File: config.mk
export PLATFORM = asap7
export DESIGN_NAME = full_adder_r
export DESIGN_NICKNAME = d
export VERILOG_FILES = /design/src/rtl/full_adder_pkg.sv /design/src/rtl/full_adder_bit.sv /design/src/rtl/full_adder_r.sv
export SDC_FILE = /design/constraint.sdc
export NUM_CORES = 1
export LEC_CHECK = 0
export ABC_AREA = 1
export ABC_CLOCK_PERIOD_IN_PS = 340
export BUFFER_PORTS_ARGS = -buffer_cell BUFx2_ASAP7_75t_R
export CORE_AREA = 1.5 1.5 5.6 5.8
export CORNER = WC
export DETAILED_ROUTE_END_ITERATION = 8
export DIE_AREA = 0 0 7.1 7.3
export PLACE_DENSITY = 0.51
export SYNTH_ARGS = -nofsm -noshare
export SYNTH_HDL_FRONTEND = slang
export SYNTH_SLANG_ARGS = --single-unit
File: constraint.sdc
# times in ps, capacitances in fF
create_clock -name clk -period 340 [get_ports clk]
set_input_delay 51 -clock clk [delete_from_list [all_inputs] [get_ports clk]]
set_output_delay 51 -clock clk [all_outputs]
set_load 3 [all_outputs]
File: src/rtl/full_adder_pkg.sv
// full_adder_pkg
// Shared definitions for the full_adder_r slice.
//   MAX_WIDTH : widest operand the adder is meant to be built for.
//   ref_add   : plain-arithmetic reference {cout, sum} for a MAX_WIDTH-wide add.
//               Narrower operands are passed in zero-extended.
//               The carry out then appears at bit WIDTH of the result.
package full_adder_pkg;

    localparam int MAX_WIDTH = 64;

    function automatic logic [MAX_WIDTH:0] ref_add(
        input logic [MAX_WIDTH-1:0] a,
        input logic [MAX_WIDTH-1:0] b,
        input logic                 cin
    );
        return {1'b0, a} + {1'b0, b} + {{MAX_WIDTH{1'b0}}, cin};
    endfunction

endpackage

File: src/rtl/full_adder_bit.sv
// full_adder_bit
// Single-bit full adder cell. Purely combinational.
// Ports:
//   a, b : operand bits
//   cin  : carry in
//   cout : carry out (majority of a, b, cin)
//   sum  : a ^ b ^ cin
module full_adder_bit (
    input  logic a,
    input  logic b,
    input  logic cin,
    output logic cout,
    output logic sum
);

    assign sum  = a ^ b ^ cin;
    assign cout = (a & b) | (a & cin) | (b & cin);

endmodule

File: src/rtl/full_adder_r.sv
// full_adder_r
// Ripple-carry adder built from a chain of full_adder_bit cells.
// It has two result paths:
//   - combinational: sum and cout, zero latency, unaffected by reset.
//   - registered: sum_q, cout_q and ovf_q, captured when in_valid is high.
// Ports:
//   clk       : rising-edge clock for the output registers
//   rst_n     : asynchronous active-low reset; clears the registered outputs
//   a, b      : WIDTH-bit operands; unsigned, or two's complement for ovf
//   cin       : carry in
//   in_valid  : capture strobe
//   cout, sum : combinational result {cout, sum} = a + b + cin
//   sum_q     : registered sum
//   cout_q    : registered carry out
//   ovf_q     : registered signed overflow
//   out_valid : high for one cycle after each capture
module full_adder_r
    import full_adder_pkg::*;
#(
    parameter int WIDTH = 1
) (
    input  logic             clk,
    input  logic             rst_n,
    input  logic [WIDTH-1:0] a,
    input  logic [WIDTH-1:0] b,
    input  logic             cin,
    input  logic             in_valid,
    output logic             cout,
    output logic [WIDTH-1:0] sum,
    output logic [WIDTH-1:0] sum_q,
    output logic             cout_q,
    output logic             ovf_q,
    output logic             out_valid
);

    // carry[i] is the carry into bit i.
    // carry[WIDTH] is the carry out of the top bit.
    logic [WIDTH:0] carry;
    logic           ovf;

    assign carry[0] = cin;

    for (genvar gi = 0; gi < WIDTH; gi++) begin : g_bit
        full_adder_bit u_bit (
            .a    (a[gi]),
            .b    (b[gi]),
            .cin  (carry[gi]),
            .cout (carry[gi+1]),
            .sum  (sum[gi])
        );
    end

    assign cout = carry[WIDTH];

    // Signed overflow happens when the carries into and out of the sign bit differ.
    // For WIDTH=1, carry[0] is cin, so this reduces to cout ^ cin.
    assign ovf = carry[WIDTH] ^ carry[WIDTH-1];

    // The result registers hold their value when in_valid is low.
    // out_valid only marks the cycle right after a capture.
    always_ff @(posedge clk or negedge rst_n) begin
        if (!rst_n) begin
            sum_q     <= '0;
            cout_q    <= 1'b0;
            ovf_q     <= 1'b0;
            out_valid <= 1'b0;
        end else begin
            out_valid <= in_valid;
            if (in_valid) begin
                sum_q  <= sum;
                cout_q <= cout;
                ovf_q  <= ovf;
            end
        end
    end

endmodule

* Word-level counts from Yosys, hierarchy flattened *
Index checks and enable logic that the tools add are counted.

storage, ports and cells
  register bits after elaboration = 4
  output and inout bits = 6
  logic and storage cells = 12

operators by class
  bitwise logic cells = 8

operator list
  cell         count
  $and 1x1->1  3
  $xor 1x1->1  3
  $or 1x1->1   2

* Longest topological paths before layout *
Gate-level depths: netlist of run 1.

  depth after elaboration = 4
  mapped depth = 4
  gate-level depth less buffers = 4

* Hierarchy *
From an unflattened synthesis of run 1, not the netlist that was laid out.

unflattened totals
  cell total of the unflattened synthesis = 20
  area, all modules = 2.989 µm²

by module, submodules not included
  module          instances  cells an instance  area each (µm²)  seq. area each (µm²)
  full_adder_r    1          17                 2.639            1.516
  full_adder_bit  1          3                  0.350            0.000

* Worst setup path after synthesis of run 1 *
No wires, ideal clock.

  path type = input to register
  start = input port b
  end = register sum_q
  arrival = 180.1 ps
  slack = 125.2 ps
  stages on the path = 3
  buffers on the path = 0
  cells stage by stage = FAx1 > INVx2 > AO21x1

on the way
  word-level cells in the longest chain between the ends = 2

ends and longest elaborated chain
  element                    line                  RTL
  from (decl)                full_adder_r.sv:25    input logic [WIDTH-1:0] b,
  $xor 1x1->1 (2 in series)  full_adder_bit.sv:16  assign sum = a ^ b ^ cin;
  net sum                    full_adder_r.sv:29    output logic [WIDTH-1:0] sum,
  to (signal assigned)       full_adder_r.sv:70    sum_q <= sum;
  to (decl)                  full_adder_r.sv:30    output logic [WIDTH-1:0] sum_q,

The timed path passes the listed nets, and every way through them passes these cells.
A chain may end at the register's enable or synchronous reset.

* Worst setup path in the final report of run 1 *
  start = input port b
  end = output port sum

on the way
  word-level cells in the longest chain between the ends = 2

ends and longest elaborated chain
  element                    line
  $xor 1x1->1 (2 in series)  full_adder_bit.sv:16
  to (decl)                  full_adder_r.sv:29

No other way between the ends.

==> impl_results.md, run 1 <==
- Outcome: completed
- Placeable core region: 16.4 µm²
- Post-route worst setup slack: 66.7 ps
- Leakage Power: 38.4 nW
- Area of the mapped netlist: 3.05 µm²
- Total placed instance area: 4.86 µm²
- # setup viols final: 0
- Post-CTS setup-driven buffer insertion count: 0
- Post-layout minimum cycle time: 273 ps
- Number of core rows: 15
- Placer congestion estimate: 0.460
- Initial cell density of the core: 18.6%
- Worst Setup Start Kind: input port
- Die boundary width: 7.10 µm
- Overall routing resource usage: 1.56%
- Maximum clock skew at final layout: 0 ps
- Setup repair after global routing missed its margin: no
- Die outline height: 7.30 µm
- Clock latency on the worst-skew pair: 49 ps
- Number of unique standard cell types used by synthesis: 11
- Count of hold-fix buffers inserted at cts: 1
- Largest net degree at the start of global routing: 8
- PostCTS Resize Cnt: 0
- Internal power: 0.0210 mW
- Max Slew Vio Count: 0
- Num CTS Buffers: 3
- Leading area contributor after synthesis: DFFASRHQNx1_ASAP7_75t_R
- Path type of the worst setup path: input port to output port
- Leading post-synthesis cells by cell area: DFFASRHQNx1_ASAP7_75t_R (50%), INVx2_ASAP7_75t_R (7.7%), OAI21x1_ASAP7_75t_R (7.7%)
- Final cycle utilization of the critical path: 80.4%
- Final wirelength: 57 µm
- Post-route standard cell area excluding fillers: 5.15 µm²
- Worst rel slew slack: 76.2%
- M4 WL: 4 µm
- Fraction of final layout cells with drive strength greater than 1: 48.8%
- Post-synthesis area per instance: 0.132 µm²
- Number of flip-flops and latches in the synthesized netlist: 4
- Post-DRT Antenna Nets: 0
- Total congestion overflow: 0
- Average wire per cell in the routed design: 0.803 µm
- Highest net fanout along the worst path: 3
- Vias per cell: 3.37
- Final-stage net count: 50
- Clock tree from TritonCTS: built
- Max-cap violation count: 0
- Max frequency: 3.66 GHz
- Post-place setup slack: 62.0 ps
- Post-route total power: 0.0312 mW
- M3 wire length: 20 µm
- Count of input and output buffers: 11
- Clk network pwr share: 34.6%
- Placed instance count: 67
- Areal power density over the cells: 6070 mW/mm²
- Portion of total power attributed to sequential cells: 34.8%
- Max Buffers Root-to-Sink: 2
- Net load switching power: 0.0101 mW
- Number of global-route vias before repair: 221
- Data required time at the worst endpoint: 289 ps
- Post-synthesis sequential area ratio: 49.8%
- Final sum of negative setup slack: 0 ps
- Residual DRC: 0
- Die Area: 51.8 µm²
- Via count: 239
- Post-synthesis cell count: 23
- Relative area change from synthesis to final layout: 68.9%
- Relative contribution of combinational cells to total power: 30.6%
- Clock root buffer master: BUFx2_ASAP7_75t_R
- Total of warnings raised by yosys: 1
- Crit path capture type: output port
- Peak supply drop: 1.35 mV
- Critical path arrival: 222 ps
- Final Hold Viols: 0
- Depth of the CTS H-tree: 1
- Count of placed standard cells in the final layout, fillers left out: 71
- Clock sink count: 4
- Top cell type's share of synthesized area: 49.8%
- Worst min-delay path category: input port to async pin
- Antenna diode count: 0
- DP Wirelength: 52.4 µm
- Net Sw Frac: 32.5%
- First-iteration detailed-routing DRC count: 0
- Total routed wire length on the M2 layer: 26 µm
- Number of iterations in the first detailed-routing pass: 1
- I/O pin count: 12
- Slew @ Worst Pin: 76.3 ps
- Wire length of the first global-routing pass: 91 µm
- Clock-pin slew reported for the worst setup and hold paths after clock tree synthesis: 14 ps
==> worst paths after layout <==
check | depth (start not counted) | end | startpoint | slack (ps)
worst max-delay path | 4 | sum | b | 67
worst min-delay path | 2 | ovf_q | rst_n | 17
worst max register to register | 2 | ovf_q | ovf_q | 160
worst min register to register | 2 | ovf_q | ovf_q | 107
max in group asynchronous | 2 | cout_q | rst_n | 308
min in group clk | 1 | out_valid | in_valid | 18
==> cell usage in the layout (no fill, tap or decap) <==
cell type,Yosys,routed
AOI21x1_ASAP7_75t_R,1,1
INVx2_ASAP7_75t_R,4,4
NAND2x1_ASAP7_75t_R,1,1
BUFx2_ASAP7_75t_R,0,15
OR2x2_ASAP7_75t_R,1,1
AO21x1_ASAP7_75t_R,2,2
OAI21x1_ASAP7_75t_R,2,2
NOR2x1_ASAP7_75t_R,2,2
TIEHIx1_ASAP7_75t_R,1,4
INVx1_ASAP7_75t_R,4,4
DFFASRHQNx1_ASAP7_75t_R,4,4
FAx1_ASAP7_75t_R,1,1
==> synth_stat cells <==
library cell	number
TIEHIx1_ASAP7_75t_R	1
DFFASRHQNx1_ASAP7_75t_R	4
FAx1_ASAP7_75t_R	1
INVx2_ASAP7_75t_R	4
AO21x1_ASAP7_75t_R	2
OAI21x1_ASAP7_75t_R	2
NOR2x1_ASAP7_75t_R	2
INVx1_ASAP7_75t_R	4
AOI21x1_ASAP7_75t_R	1
NAND2x1_ASAP7_75t_R	1
OR2x2_ASAP7_75t_R	1
==> cell families after synthesis <==
| family | Yosys count | share of synthesized area, % |
|---|---|---|
| adder cells (fa/ha/maj) | 1 | 6.70 |
| flip-flops | 4 | 49.8 |
| AO/OA/AOI/OAI | 5 | 17.2 |
| buffers and inverters | 8 | 13.4 |
| other | 1 | 1.44 |
| AND/OR/NAND/NOR | 4 | 11.5 |
==> flip-flops by register name, summed over array words and instances, names as in the netlist <==
name,count
cout_q,1
ovf_q,1
sum_q,1
out_valid,1
==> metal layers <==
metal / share of wire (%) / global-route usage, %
M2: 46 / 2.95
M6: 0 / 0
M7: 0 / 0
M4: 7.0 / 0.730
M5: 8.8 / 2.04
M3: 35 / 2.21
==> layout make-up <==
cell class | instances | area (µm²)
well taps | 30 | 0.875
inverters | 8 | 0.408
multi-input cells | 10 | 1.08
fillers | 92 | 11.3
tie cells | 4 | 0.175
flip-flops and latches | 4 | 1.52
repair buffers | 12 | 0.875
clock buffers | 3 | 0.219
==> worst max-delay path: stages <==
cell               delay (ps)
BUFx2_ASAP7_75t_R          34
FAx1_ASAP7_75t_R           78
INVx2_ASAP7_75t_R          21
BUFx2_ASAP7_75t_R          37
==> power groups by stage <==
stage | Sequential (mW) | Clock, mW | Combinational (mW)
CTS | 0.0109 | 0.0109 | 0.00976
global placement | 0.0110 | 0 | 0.00958
detailed placement | 0.0110 | 0 | 0.00959
global route | 0.0109 | 0.0113 | 0.0101
floorplan | 0.0109 | 0 | 0.00564
finish | 0.0109 | 0.0108 | 0.00955
==> through the flow <==
| stage | hold WS, ps | util, % |
|---|---|---|
| global placement | 47.1 | 29.6 |
| global route | 17.5 | 31.4 |
| CTS | 17.3 | 31.4 |
| detailed placement | 47.1 | 29.6 |
| finish | 17.0 | 31.4 |
| floorplan | 22.8 | - |
No activity file was read; power rests on OpenSTA's default activity.
==> inputs of run 2 (changes only) <==
ABC_CLOCK_PERIOD_IN_PS = 250   (was 340)
PLACE_DENSITY = 0.52   (was 0.51)
clock period = 250 ps   (was 340 ps; I/O delays follow)
==> impl_results.md, run 2 (same netlist as run 1, synthesis figures left out) <==
- Max Buffers Root-to-Sink: 2
- Die boundary width: 7.10 µm
- Areal power density over the cells: 8240 mW/mm²
- Endpoint of the worst register-to-register path: ovf_q
- Maximum clock skew at final layout: 0 ps
- Die outline height: 7.30 µm
- Placeable core region: 16.4 µm²
- # setup viols final: 0
- Max-cap violation count: 0
- Worst min-delay path category: input port to async pin
- Crit path capture type: output port
- Startpoint of the worst register-to-register path: ovf_q
- Clock tree from TritonCTS: built
- Residual DRC: 0
- Average wire per cell in the routed design: 0.861 µm
- Worst setup slack for register-to-register paths: 74 ps
- Critical path arrival: 203 ps
- Relative contribution of combinational cells to total power: 31.2%
- Slew @ Worst Pin: 74.0 ps
- Initial cell density of the core: 18.6%
- Clock root buffer master: BUFx2_ASAP7_75t_R
- Total of fill cells in the finished design: 109
- Antenna diode count: 0
- Clock latency on the worst-skew pair: 49 ps
- Final Hold Viols: 0
- Post-Route Utilization: 31.9%
- Clock sink count: 4
- DP Wirelength: 54.3 µm
- Number of iterations in the first detailed-routing pass: 1
- Depth of the CTS H-tree: 1
- Net Sw Frac: 32.7%
- First-iteration detailed-routing DRC count: 0
- Max frequency: 4.17 GHz
- M3 wire length: 21 µm
- Highest net fanout along the worst path: 2
- Overall routing resource usage: 1.88%
- Final wirelength: 62 µm
- Relative area change from synthesis to final layout: 71.8%
- Placer congestion estimate: 0.457
- Clk network pwr share: 34.6%
- Number of core rows: 15
- Outcome: completed
- Internal power: 0.0290 mW
- Final cycle utilization of the critical path: 96.0%
- Via count: 238
- Net load switching power: 0.0141 mW
- Fraction of final layout cells with drive strength greater than 1: 50.0%
- Peak supply drop: 1.90 mV
- Portion of total power attributed to sequential cells: 34.2%
- Top metal layer carrying routed signals: M5
- Count of input and output buffers: 11
- Worst rel slew slack: 76.9%
- Total routed wire length on the M2 layer: 26 µm
- Total congestion overflow: 0
- Post-route total power: 0.0431 mW
- Most frequent cells in the layout: BUFx2_ASAP7_75t_R (15), INVx1_ASAP7_75t_R (4), INVx2_ASAP7_75t_R (4), DFFASRHQNx1_ASAP7_75t_R (4), TIEHIx1_ASAP7_75t_R (4)
- Clock-pin slew reported for the worst setup and hold paths after clock tree synthesis: 14 ps
- Number of global-route vias before repair: 257
- I/O pin count: 12
- Post-CTS setup-driven buffer insertion count: 0
- Largest net degree at the start of global routing: 8
- Wire length of the first global-routing pass: 107 µm
- Hold WS: 2.37 ps
- Commonest non-fill, non-tap cell in the layout: BUFx2_ASAP7_75t_R
- Final sum of negative setup slack: 0 ps
- Total placed instance area: 4.93 µm²
- M4 WL: 7 µm
- Cell count of the worst reg-to-reg path: 2
- Post-DRT Antenna Nets: 0
- Leakage Power: 39.8 nW
- Num CTS Buffers: 3
- Data required time at the worst endpoint: 213 ps
- Final-stage net count: 51
- Die Area: 51.8 µm²
- Worst Setup Start Kind: flip-flop
- Post-layout minimum cycle time: 240 ps
- Path type of the worst setup path: flip-flop to output port
- Max Slew Vio Count: 0
- Setup repair after global routing missed its margin: no
- Vias per cell: 3.31
- Post-route standard cell area excluding fillers: 5.23 µm²
-- run 2: worst max path at each step --
| stage | startpoint | to | cells after the start |
|---|---|---|---|
| floorplan | b | sum_q | 3 |
| global placement | a | sum | 4 |
| detailed placement | a | sum | 4 |
| CTS | sum_q | sum_q | 2 |
| global route | cout_q | cout_q | 2 |
| finish | sum_q | sum_q | 2 |
-- run 2: repair_timing --
item	CTS	global route
resized for setup	0	1
setup endpoints to repair	0	1
hold buffers	1	0
endpoints found under the hold margin	4	0
-- run 2: layout make-up --
type / instances / area (µm²) / share of cell area (%)
Tie cell: 4 / 0.175 / 3.34
Multi-Input combinational cell: 10 / 1.08 / 20.6
Clock buffer: 3 / 0.219 / 4.18
Inverter: 8 / 0.408 / 7.80
Sequential cell: 4 / 1.52 / 29.0
Timing Repair Buffer: 13 / 0.962 / 18.4
Tap cell: 30 / 0.875 / 16.7
-- run 2: metal layers --
layer	vias up	global-route usage [%]
M5	0	2.12
M6	0	0
M2	116	3.03
M7	-	0
M4	9	1.70
M3	16	2.77
M1	97	-
-- run 2: through the flow --
stage	setup slack, ps	cells
floorplan	48.7	26
global placement	9.60	68
detailed placement	5.90	68
CTS	6.48	72
global route	0.651	72
finish	9.97	72
-- run 2: power by group through the flow --
| stage | registers, mW | clock network [mW] | logic (mW) |
|---|---|---|---|
| after floorplan | 0.0148 | 0 | 0.00767 |
| after global placement | 0.0150 | 0 | 0.0132 |
| after detailed placement | 0.0149 | 0 | 0.0133 |
| after CTS | 0.0148 | 0.0153 | 0.0135 |
| after global routing | 0.0149 | 0.0161 | 0.0143 |
| final | 0.0147 | 0.0149 | 0.0135 |
-- run 2: critical path: stages (launching register included) --
cell,delay (ps)
DFFASRHQNx1_ASAP7_75t_R,96
INVx1_ASAP7_75t_R,20
BUFx2_ASAP7_75t_R,37
==> inputs of run 3 (changes only) <==
ABC_AREA = not set   (was 1)
CAP_MARGIN = 15   (was not set)
CORE_AREA = 0.8 0.8 4.9 5.1   (was 1.5 1.5 5.6 5.8)
DIE_AREA = 0 0 5.7 5.9   (was 0 0 7.1 7.3)
==> impl_results.md, run 3 <==
- Outcome: completed
- Antenna diode count: 0
- Area of the mapped netlist: 3.09 µm²
- # setup viols final: 0
- Final-stage net count: 55
- Maximum clock skew at final layout: 0 ps
- Top cells by instance count after synthesis: INVx1_ASAP7_75t_R (9), DFFASRHQNx1_ASAP7_75t_R (4), NAND2x1_ASAP7_75t_R (2), OA21x2_ASAP7_75t_R (2)
- Largest net degree at the start of global routing: 9
- Peak supply drop: 1.64 mV
- Leading post-synthesis cells by cell area: DFFASRHQNx1_ASAP7_75t_R (49%), INVx1_ASAP7_75t_R (13%), FAx1_ASAP7_75t_R (6.6%)
- I/O pin count: 12
- Num CTS Buffers: 3
- Worst setup slack for register-to-register paths: 72 ps
- Most frequent cells in the layout: BUFx2_ASAP7_75t_R (17), INVx1_ASAP7_75t_R (9), DFFASRHQNx1_ASAP7_75t_R (4), TIEHIx1_ASAP7_75t_R (4), BUFx3_ASAP7_75t_R (3)
- Post-DRT Antenna Nets: 0
- Total placed instance area: 4.97 µm²
- Post-synthesis sequential area ratio: 49.1%
- Total congestion overflow: 0
- Fraction of registers with async set or reset after synthesis: 100%
- Worst Setup Start Kind: flip-flop
- Relative area change from synthesis to final layout: 76.4%
- Areal power density over the cells: 8050 mW/mm²
- Number of unique standard cell types used by synthesis: 11
- Leading area contributor after synthesis: DFFASRHQNx1_ASAP7_75t_R
- Path type of the worst setup path: flip-flop to output port
- Average wire per cell in the routed design: 0.671 µm
- Number of iterations in the first detailed-routing pass: 2
- Max-cap violation count: 0
- Depth of the CTS H-tree: 1
- Crit path capture type: output port
- Max frequency: 4.15 GHz
- Clock latency on the worst-skew pair: 49 ps
- Post-synthesis area per instance: 0.129 µm²
- Post-route total power: 0.0439 mW
- Final sum of negative setup slack: 0 ps
- Die boundary width: 5.70 µm
- Max Buffers Root-to-Sink: 2
- Number of flip-flops and latches in the synthesized netlist: 4
- Wire length of the first global-routing pass: 100 µm
- M3 wire length: 18 µm
- Total of warnings raised by yosys: 1
- Top flip-flop cell by instance count after synthesis: DFFASRHQNx1_ASAP7_75t_R
- Endpoint of the worst register-to-register path: ovf_q
- Clock sink count: 4
- Highest net fanout along the worst path: 2
- Post-synthesis cell count: 24
- Most used standard cell by instance count after synthesis: INVx1_ASAP7_75t_R
- Placer congestion estimate: 0.468
- Number of core rows: 15
- Leakage Power: 44.5 nW
- Setup repair after global routing missed its margin: no
- Clock root buffer master: BUFx2_ASAP7_75t_R
- Die Area: 33.6 µm²
- Final wirelength: 51 µm
- First-iteration detailed-routing DRC count: 5
- Count of input and output buffers: 11
- Vias per cell: 3.33
- Post-layout minimum cycle time: 241 ps
- Post-route standard cell area excluding fillers: 5.45 µm²
- Cell count of the worst reg-to-reg path: 2
- Number of global-route vias before repair: 261
- Worst rel slew slack: 75.1%
- Top cell type's share of synthesized area: 49.1%
- Initial cell density of the core: 18.8%
- Die outline height: 5.90 µm
- Final Hold Viols: 0
- DP Wirelength: 45 µm
- Clock-pin slew reported for the worst setup and hold paths after clock tree synthesis: 14 ps
- Via count: 253
- Commonest non-fill, non-tap cell in the layout: BUFx2_ASAP7_75t_R
- M4 WL: 7 µm
- Startpoint of the worst register-to-register path: ovf_q
- Clock tree from TritonCTS: built
- Placeable core region: 16.4 µm²
- Final cycle utilization of the critical path: 96.3%
- Overall routing resource usage: 2.61%
- Slew @ Worst Pin: 79.8 ps
- Critical path arrival: 203 ps
- Worst min-delay path category: input port to async pin
- Max Slew Vio Count: 0
- Total routed wire length on the M2 layer: 23 µm
- Fraction of final layout cells with drive strength greater than 1: 52.2%
- Data required time at the worst endpoint: 213 ps
- Residual DRC: 0
[run 3: changes by cell type after synthesis, moves of 2 or more]
cell / delta
OAI21x1_ASAP7_75t_R: -2
OA21x2_ASAP7_75t_R: +2
AO21x1_ASAP7_75t_R: -2
INVx1_ASAP7_75t_R: +5
INVx2_ASAP7_75t_R: -4
[run 3: where the power goes]
part           switching, mW  total, mW  internal, mW
logic                0.00743     0.0145       0.00707
clock network        0.00543     0.0148       0.00937
registers           0.000562     0.0146        0.0140
total                 0.0134     0.0439        0.0304
[run 3: area by class of cell]
type	count	area (µm²)
clock buffers	3	0.219
fillers	87	10.9
inverters	9	0.394
multi-input cells	9	0.991
flip-flops and latches	4	1.52
well taps	30	0.875
tie cells	4	0.175
repair buffers	17	1.28
[run 3: worst max path at each step]
stage | from | endpoint | slack (ps) | cells after the start
final | ovf_q | ovf_q | 9 | 2
after global routing | b | sum | 0.3 | 4
after CTS | b | sum | 0.4 | 4
after detailed placement | b | sum_q | -21 | 4
after global placement | b | sum_q | -19 | 4
after floorplan | b | sum_q | 35 | 3
[run 3: cells by family after synthesis]
family	Yosys count	synth area share (%)
simple gates	6	18.9
other cells	1	1.42
flops	4	49.1
compound gates	2	6.60
fa+ha+maj	1	6.60
buf+inv	10	17.5
[run 3: worst max-delay path: stages, from the launching register on]
cell	delay, ps
DFFASRHQNx1_ASAP7_75t_R	97
INVx1_ASAP7_75t_R	20
BUFx2_ASAP7_75t_R	37
[run 3: what timing repair did]
item / in CTS / in global routing
setup endpoints to repair: 1 / 1
setup buffers: 2 / 0
hold buffers: 1 / 0
pin swaps: 1 / 1
hold endpoints to repair: 4 / 0
resized for setup: 0 / 3
[run 3: through the flow]
stage / cells / hold WS, ps / setup slack, ps / utilization, %
final: 76 / 2.23 / 9.23 / 33.2
after global routing: 76 / 2.45 / 0.318 / 33.2
after detailed placement: 70 / 33.3 / -20.7 / 30.3
after global placement: 70 / 33.7 / -19.1 / 30.3
after CTS: 76 / 2.17 / 0.414 / 33.0
after floorplan: 27 / 9.25 / 34.6 / -
[run 3: per-layer routing]
layer	up-vias	global-route usage (%)	part of all wire (%)
M3	14	3.55	35
M2	127	4.68	45
M5	0	2.63	3.9
M1	106	-	-
M6	0	0	0
M4	6	2.46	14
M7	-	0	0
